<file path="config.mk">
export PLATFORM = asap7
export DESIGN_NAME = load_store_unit
export DESIGN_NICKNAME = d
export VERILOG_FILES = /design/src/rtl/lsu_pkg.sv /design/src/rtl/lsu_lane_align.sv /design/src/rtl/load_store_unit.sv
export SDC_FILE = /design/constraint.sdc
export NUM_CORES = 1
export LEC_CHECK = 0
export ABC_AREA = 1
export BUFFER_PORTS_ARGS = -buffer_cell BUFx4_ASAP7_75t_R
export CAP_MARGIN = 20
export CORE_ASPECT_RATIO = 2
export CORE_UTILIZATION = 50
export CORNER = BC
export DETAILED_ROUTE_END_ITERATION = 12
export PLACE_DENSITY = 0.79
export SETUP_SLACK_MARGIN = 30.0
export SYNTH_ARGS = -nofsm -noshare
export SYNTH_HDL_FRONTEND = slang
export SYNTH_SLANG_ARGS = --single-unit
</file>
<file path="constraint.sdc">
# times in ps, capacitances in fF
create_clock -name clk -period 240 [get_ports clk]
set_input_delay 36 -clock clk [delete_from_list [all_inputs] [get_ports clk]]
set_output_delay 36 -clock clk [all_outputs]
set_load 5 [all_outputs]
</file>
<file path="src/rtl/lsu_pkg.sv">
// Shared definitions for the load/store unit.
// Holds the FSM state encoding and the RV32I load/store funct3 codes
// that the top level and the lane-alignment logic both decode.
package lsu_pkg;

   typedef enum logic [1:0] {
      IDLE   = 2'd0,
      ISSUE  = 2'd1,
      WAIT_R = 2'd2,
      DONE   = 2'd3
   } lsu_state_t;

   localparam logic [2:0] F3_B  = 3'd0;
   localparam logic [2:0] F3_H  = 3'd1;
   localparam logic [2:0] F3_W  = 3'd2;
   localparam logic [2:0] F3_BU = 3'd4;
   localparam logic [2:0] F3_HU = 3'd5;

endpackage

</file>
<file path="src/rtl/lsu_lane_align.sv">
// Combinational byte-lane logic for the load/store unit.
// Ports:
//   store      in  1 = store access, 0 = load access
//   funct3     in  RV32I size/sign code
//   offset     in  byte offset within the word (addr[1:0])
//   wdata      in  right-justified store data
//   rdata      in  raw word returned by memory
//   be         out byte enables for the memory access
//   wdata_lane out store data replicated across all lanes (0 for loads)
//   rdata_ext  out lane-selected, sign/zero-extended load data
//   illegal    out access is misaligned or funct3 is not a valid code
module lsu_lane_align
   import lsu_pkg::*;
#(
   parameter int DATA_WIDTH = 32,
   parameter int BE_WIDTH   = DATA_WIDTH / 8
) (
   input  logic                  store,
   input  logic [2:0]            funct3,
   input  logic [1:0]            offset,
   input  logic [DATA_WIDTH-1:0] wdata,
   input  logic [DATA_WIDTH-1:0] rdata,
   output logic [BE_WIDTH-1:0]   be,
   output logic [DATA_WIDTH-1:0] wdata_lane,
   output logic [DATA_WIDTH-1:0] rdata_ext,
   output logic                  illegal
);

   logic [7:0]  byte_sel;
   logic [15:0] half_sel;

   always_comb begin
      case (offset)
         2'd0:    byte_sel = rdata[7:0];
         2'd1:    byte_sel = rdata[15:8];
         2'd2:    byte_sel = rdata[23:16];
         default: byte_sel = rdata[31:24];
      endcase
      half_sel = offset[1] ? rdata[31:16] : rdata[15:0];
   end

   always_comb begin
      be         = '0;
      wdata_lane = '0;
      rdata_ext  = '0;
      illegal    = 1'b0;

      // Size / alignment check and load extension share the funct3 decode;
      // funct3[2] selects zero extension for the unsigned variants.
      case (funct3)
         F3_B, F3_BU: begin
            rdata_ext = funct3[2] ? {24'd0, byte_sel} : {{24{byte_sel[7]}}, byte_sel};
         end
         F3_H, F3_HU: begin
            illegal   = offset[0];
            rdata_ext = funct3[2] ? {16'd0, half_sel} : {{16{half_sel[15]}}, half_sel};
         end
         F3_W: begin
            illegal   = (offset != 2'd0);
            rdata_ext = rdata;
         end
         default: illegal = 1'b1;
      endcase

      if (store) begin
         // Stores have no unsigned variants.
         if (funct3[2])
            illegal = 1'b1;
         case (funct3[1:0])
            2'd0: begin
               be         = BE_WIDTH'(4'b0001 << offset);
               wdata_lane = {4{wdata[7:0]}};
            end
            2'd1: begin
               be         = offset[1] ? BE_WIDTH'(4'b1100) : BE_WIDTH'(4'b0011);
               wdata_lane = {2{wdata[15:0]}};
            end
            default: begin
               be         = '1;
               wdata_lane = wdata;
            end
         endcase
      end else begin
         be = '1;
      end
   end

endmodule

</file>
<file path="src/rtl/load_store_unit.sv">
// Load/store unit: initiator side of the data-memory interface.
// Accepts one request at a time from the execute stage, issues a single
// word-aligned memory access with byte enables and returns extended load
// data (or an error for misaligned / illegal accesses) as a one-cycle pulse.
// Ports:
//   clk, rst_n        clock, synchronous active-low reset
//   req_valid/ready   core request handshake
//   req_store         1 = store, 0 = load
//   req_funct3        RV32I size/sign code
//   req_addr          byte address
//   req_wdata         right-justified store data
//   resp_valid        one-cycle completion pulse
//   resp_rdata        extended load data (0 for stores and errors)
//   resp_err          misaligned or illegal access
//   mem_req/gnt       memory request handshake
//   mem_we, mem_be    write enable, byte enables
//   mem_addr          word-aligned address
//   mem_wdata         lane-replicated store data
//   mem_rvalid/rdata  read data return
module load_store_unit
   import lsu_pkg::*;
#(
   parameter int DATA_WIDTH = 32,
   parameter int BE_WIDTH   = DATA_WIDTH / 8
) (
   input  logic                  clk,
   input  logic                  rst_n,
   input  logic                  req_valid,
   output logic                  req_ready,
   input  logic                  req_store,
   input  logic [2:0]            req_funct3,
   input  logic [DATA_WIDTH-1:0] req_addr,
   input  logic [DATA_WIDTH-1:0] req_wdata,
   output logic                  resp_valid,
   output logic [DATA_WIDTH-1:0] resp_rdata,
   output logic                  resp_err,
   output logic                  mem_req,
   input  logic                  mem_gnt,
   output logic                  mem_we,
   output logic [BE_WIDTH-1:0]   mem_be,
   output logic [DATA_WIDTH-1:0] mem_addr,
   output logic [DATA_WIDTH-1:0] mem_wdata,
   input  logic                  mem_rvalid,
   input  logic [DATA_WIDTH-1:0] mem_rdata
);

   lsu_state_t            state;
   logic                  store_q;
   logic [2:0]            funct3_q;
   logic [DATA_WIDTH-1:0] addr_q;
   logic [DATA_WIDTH-1:0] wdata_q;
   logic [DATA_WIDTH-1:0] rdata_q;
   logic                  err_q;

   logic                  in_idle;
   logic                  sel_store;
   logic [2:0]            sel_funct3;
   logic [1:0]            sel_offset;
   logic [DATA_WIDTH-1:0] sel_wdata;
   logic [BE_WIDTH-1:0]   lane_be;
   logic [DATA_WIDTH-1:0] lane_wdata;
   logic [DATA_WIDTH-1:0] lane_rdata;
   logic                  lane_illegal;

   // In IDLE the aligner looks at the incoming request so the legality
   // decision is ready at the accept edge; afterwards it sees the latched
   // copy, which keeps mem_* stable while waiting for the grant.
   assign in_idle    = (state == IDLE);
   assign sel_store  = in_idle ? req_store       : store_q;
   assign sel_funct3 = in_idle ? req_funct3      : funct3_q;
   assign sel_offset = in_idle ? req_addr[1:0]   : addr_q[1:0];
   assign sel_wdata  = in_idle ? req_wdata       : wdata_q;

   lsu_lane_align #(
      .DATA_WIDTH (DATA_WIDTH),
      .BE_WIDTH   (BE_WIDTH)
   ) u_lane_align (
      .store      (sel_store),
      .funct3     (sel_funct3),
      .offset     (sel_offset),
      .wdata      (sel_wdata),
      .rdata      (mem_rdata),
      .be         (lane_be),
      .wdata_lane (lane_wdata),
      .rdata_ext  (lane_rdata),
      .illegal    (lane_illegal)
   );

   always_ff @(posedge clk) begin
      if (!rst_n) begin
         state    <= IDLE;
         store_q  <= 1'b0;
         funct3_q <= '0;
         addr_q   <= '0;
         wdata_q  <= '0;
         rdata_q  <= '0;
         err_q    <= 1'b0;
      end else begin
         case (state)
            IDLE: begin
               if (req_valid) begin
                  store_q  <= req_store;
                  funct3_q <= req_funct3;
                  addr_q   <= req_addr;
                  wdata_q  <= req_wdata;
                  rdata_q  <= '0;
                  err_q    <= lane_illegal;
                  state    <= lane_illegal ? DONE : ISSUE;
               end
            end
            ISSUE: begin
               if (mem_gnt)
                  state <= store_q ? DONE : WAIT_R;
            end
            WAIT_R: begin
               if (mem_rvalid) begin
                  rdata_q <= lane_rdata;
                  state   <= DONE;
               end
            end
            DONE:    state <= IDLE;
            default: state <= IDLE;
         endcase
      end
   end

   // Moore outputs decoded from the state register and latched request.
   assign req_ready  = (state == IDLE);
   assign resp_valid = (state == DONE);
   assign resp_rdata = (state == DONE) ? rdata_q : '0;
   assign resp_err   = (state == DONE) & err_q;

   assign mem_req    = (state == ISSUE);
   assign mem_we     = mem_req & store_q;
   assign mem_be     = mem_req ? lane_be : '0;
   assign mem_addr   = mem_req ? {addr_q[DATA_WIDTH-1:2], 2'b00} : '0;
   assign mem_wdata  = (mem_req & store_q) ? lane_wdata : '0;

endmodule

</file>
# Yosys cells after proc, flatten, opt, wreduce, memory -nomap -nowiden
# Index checks and enable logic that the tools add are counted.
# word_totals
reg_bits,103
latch_bits,0
ram_bits,0
romBits,0
input_bits,105
out_inout_bits,105
wordCells,64
mem_count,0
# op_classes
addsub,0
n_mul,0
div_mod_pow,0
magnitude_cmp,0
eq_ne,13
shift,1
n_mux,30
bitwise,2
n_reduce_logical,11
# ops
cell,n
2-to-1 mux 32 bit,9
one-hot mux 32 bit (2 select lines),2
one-hot mux 32 bit (3 select lines),1
one-hot mux 8 bit (3 select lines),1
2-to-1 mux 16 bit,1
2-to-1 mux 4 bit,3
2-to-1 mux 2 bit,5
one-hot mux 2 bit (4 select lines),1
one-hot mux 4 bit (2 select lines),1
"equality test 2 x 1 -> 1 bit, second input constant",3
"equality test 2 bit, second input constant",3
"equality test 3 bit, second input constant",2
logical NOT 2 bit,3
AND reduction 3 bit,2
2-to-1 mux 1 bit,4
"!= test 2 bit, second input constant",2
nonzero test 2 bit,2
OR reduction 2 bit,2
"<< shifter 1 x 2 -> 4 bit, first input constant",1
"equality test 3 x 1 -> 1 bit, second input constant",1
"equality test 3 x 2 -> 1 bit, second input constant",1
logical NOT 3 bit,1
2-to-1 mux 3 bit,1
one-hot mux 1 bit (3 select lines),1
3 further kinds,4

# Depth between registers and ports, before layout
# logic_depth
depth_word,10
mapped_depth,11
mapped_depth_nobuf,9

# Cells and area by module
# A second synthesis with hierarchy kept.
# hier_totals
cells_unflattened,949
area_unflattened_um2,109.496
# by_module_without_submodules
module,n_inst,cells_each,area_each_um2,seq_area_each_um2
load_store_unit,1,663,80.263,30.035
lsu_lane_align,1,286,29.233,0.000

# Worst setup path before layout
# No wires, ideal clock.
# synth_timing
kind,reg2out
startpoint,register state[1]
endpoint,output mem_be[2]
t_arrival_ps,215.9
required_ps,204.0
setup_slack_ps,-11.9
stages_incl_launch_ff,10
path_cell_list,DFFHQNx1 > BUFx6f > NAND2x2 > INVx3 > AOI21x1 > NAND2x2 > NOR2x2 > BUFx3 > NOR2x1 > AOI21x1
# synth_between
elab_chain_len,6
elab_cells_between_ends,12
cone_classes,eq/ne (2); shift (1); mux (7); reduce/logical (2)
# synth_lines
element,line_no,rtl
start: declaration,load_store_unit.sv:47,lsu_state_t state;
start signal: assignment,load_store_unit.sv:108,state <= lane_illegal ? DONE : ISSUE;
start signal: assignment,load_store_unit.sv:113,state <= store_q ? DONE : WAIT_R;
logical NOT 2 bit,load_store_unit.sv:68,assign in_idle = (state == IDLE);
2-to-1 mux 3 bit / 2-to-1 mux 2 bit (equally long branches),"load_store_unit.sv:70, load_store_unit.sv:71",
equality test 2 x 1 -> 1 bit (tied with other cells),lsu_lane_align.sv:69,case (funct3[1:0])
one-hot mux 4 bit (2 select lines),lsu_lane_align.sv:69,
2-to-1 mux 4 bit,lsu_lane_align.sv:65,if (store) begin
2-to-1 mux 4 bit *,load_store_unit.sv:135,assign mem_be = mem_req ? lane_be : '0;
end: declaration,load_store_unit.sv:40,"output logic [BE_WIDTH-1:0] mem_be,"
# Every way passes the cells marked *; elsewhere a longest branch is shown, timed or not.

# Worst setup path in the final report
# layout_timing
startpoint,register state[1]
endpoint,output mem_wdata[15]
# layout_between
elab_chain_len,6
elab_cells_between_ends,11
cone_classes,eq/ne (2); mux (6); bitwise (1); reduce/logical (2)
# layout_lines
element,line_no,rtl
logical NOT 2 bit,load_store_unit.sv:68,
2-to-1 mux 3 bit,load_store_unit.sv:70,assign sel_funct3 = in_idle ? req_funct3 : funct3_q;
equality test 2 x 1 -> 1 bit / logical NOT 2 bit (equally long branches),lsu_lane_align.sv:69,
one-hot mux 32 bit (2 select lines),lsu_lane_align.sv:69,
2-to-1 mux 32 bit,lsu_lane_align.sv:65,
2-to-1 mux 32 bit *,load_store_unit.sv:137,assign mem_wdata = (mem_req & store_q) ? lane_wdata : '0;
end: declaration,load_store_unit.sv:42,"output logic [DATA_WIDTH-1:0] mem_wdata,"
# Marks and branches as above.

==> results.cfg <==
[route]
drc = 0
wl_per_cell_um = 2.21
vias_per_cell = 6.69
drtIter0Drc = 114
ant_nets = 0
vias = 9040
dr.pass1.iters = 4
routed_wl_um = 2990

[global_routing]
grt-ovfl-total = 0
busiest_layer = M3
m2_usage_pct = 21.2
grt_use_m4_pct = 4.58
grt_pass1_vias = 8415
m3_usage_pct = 30.6
grt_start_max_net_pins = 42
grt_pass1_wl_um = 4300
track_usage_pct = 12.8

[synth]
yosysWarnings = 1
netlist-cell-type-count = 32
yosysSeqAreaShare_pct = 29.4
synthArstFlopShare_pct = 0
ys_ff_latch = 103
synth_cells = 890
synth.avg_cell_area_sq_um = 0.115
syn-cell-area_sq_um = 102
yosys_most_used_dff = DFFHQNx1

[final_layout]
area_delta_synth_final_pct = 50.9
nets = 1304
diodes = 0
finalNonFillerCells = 1352
nFillCells = 900
final_cell_mix = 138 x BUFx6f, 124 x BUFx4, 102 x DFFHQNx1
final_common_cell = BUFx6f
final_util_pct = 76.9
drive_gt1_share_pct = 52.0

[worst_setup_path]
slowest_stage = DFFHQNx2
cp_top_family = buffers and inverters
crit_chain = NAND2x2 -> BUFx3 -> BUFx6f -> BUFx6f -> NOR2x2 -> AO21x2 -> NOR2x1 -> AO21x1 -> AND2x2 -> BUFx6f
worst-path-buf-inv = 4
crit_path_start_kind = register
crit_fanout = 4
cpMostUsedCell = BUFx6f
path_class = register to primary output
worstPathRequired_ps = 204
cpPeakStageDelay_ps = 53
cp.arrival_ps = 251
cp-end-kind = primary output

[cts]
cts_made_buffers = 9
tritoncts = built
clock_latency_ps = 52
cts_root_buf = BUFx4
htree_num_levels = 3
path_clk_slew_ps = 26
cts_buffer_depth = 2
cts.sinks = 103

[sta]
setup_viol = 135
max_slew_margin_pct = 70.0
fin_crit_sh_pct = 120
whs_ps = 1.66
finalMaxSlewViolations = 0
rsz0062_at_grt = true
tightest_slew_ps = 96.0
clock_skew_ps = 4.42
finalWorstSetupSlack_ps = -47.0
clock.fmax_ghz = 3.48
period_needed_ps = 287
hold_violations = 0

[placed_design]
io_buffers = 207
dp_cells = 1230
place_congestion = 0.561
dpl.hpwl_um = 2030

[run_status]
violations = setup timing
status = finished with violations

[power_and_ir_drop]
power_mw = 3.54
powerDensity_nw_per_um2 = 22900
leakage_nw = 117
ir_drop_mv = 8.79

[die]
die_h_um = 22.2
ios = 210
core_region_area_sq_um = 201
die_x_um = 12.1
start_util_pct = 51.0
die_area_sq_um = 269
num_rows = 74

[run]
maxCapViolations = 0

[min_path]
hold_class = input pin to register
-- sequential cells by signal, summed over array words and instances, names as in the netlist --
| name | count |
|---|---|
| err_q | 1 |
| store_q | 1 |
| wdata_q | 32 |
| rdata_q | 32 |
| state | 2 |
| addr_q | 32 |
| funct3_q | 3 |
-- worst paths after layout --
check | slack [ps] | cells after the start | startpoint | endpoint
setup reg to reg | -28 | 14 | state[0] | rdata_q[13]
hold / removal | 2 | 2 | req_addr[28] | addr_q[28]
hold reg to reg | 39 | 1 | addr_q[0] | addr_q[0]
setup / recovery | -47 | 10 | state[1] | mem_wdata[15]
-- what timing repair did --
action                                  CTS  global route
cloned                                   14            12
hold buffers                              0            24
hold endpoints to repair                  0            24
setup buffers                            33            23
resized for setup                       301            99
endpoints found under the setup margin  138           202
pin swaps                                46            22
-- cells in the mapped netlist, drive strengths merged, types with 5 or more instances --
cell type,count,share of area [%]
NAND2,133,12
INV,106,4.6
DFFHQN,103,29
OA21,78,7.8
OAI21,76,8.7
BUF,67,5.6
NOR2,66,5.9
AOI21,65,7.4
AND2,62,5.3
AO21,43,3.7
OA211,35,4.0
AND3,34,2.9
NAND3,7,1.2
AOI22,5,0.71
-- per-stage QoR --
stage / instance area [sq um] / worst slack (ps) / setup TNS (ps)
2_1_floorplan: 103 / 1.14 / 0
3_3_place_gp: 128 / 4.69 / 0
3_5_place_dp: 128 / 4.74 / 0
4_1_cts: 145 / -46.1 / -2500
5_1_grt: 154 / -55.8 / -4173
6_report: 154 / -47.0 / -3111
-- logic make-up (layout without fill, tap and decap cells) --
kind of cell / Yosys count / after routing / share of synthesized area [%]
DFF: 103 / 103 / 29.4
and+or+nand+nor: 307 / 307 / 27.5
other: 1 / 2 / 0.0428
buffers and inverters: 173 / 486 / 10.2
AOI/OAI and AO/OA: 306 / 306 / 32.9
-- layer usage --
layer,vias up,wire (um)
M4,142,262
M6,0,0
M1,3509,-
M7,-,0
M3,542,1710
M2,4847,838
M5,0,178
-- cell type report --
| class | instances | area [sq um] | share of cell area [%] |
|---|---|---|---|
| clock buffers | 14 | 2.58 | 1.67 |
| multi-input cells | 613 | 66.5 | 43.1 |
| clock inverters | 2 | 0.219 | 0.142 |
| well taps | 148 | 4.32 | 2.80 |
| flip-flops and latches | 103 | 30.0 | 19.5 |
| inverters | 106 | 5.00 | 3.24 |
| tie cells | 2 | 0.0875 | 0.0567 |
| repair buffers | 362 | 45.4 | 29.5 |
| repair inverters | 2 | 0.117 | 0.0756 |
-- power by group --
part / internal [mW] / switching [mW]
sequential: 0.811 / 0.0596
clock: 0.301 / 0.238
combinational: 1.02 / 1.11
total: 2.13 / 1.41
Power figures use the tool's default switching activity.
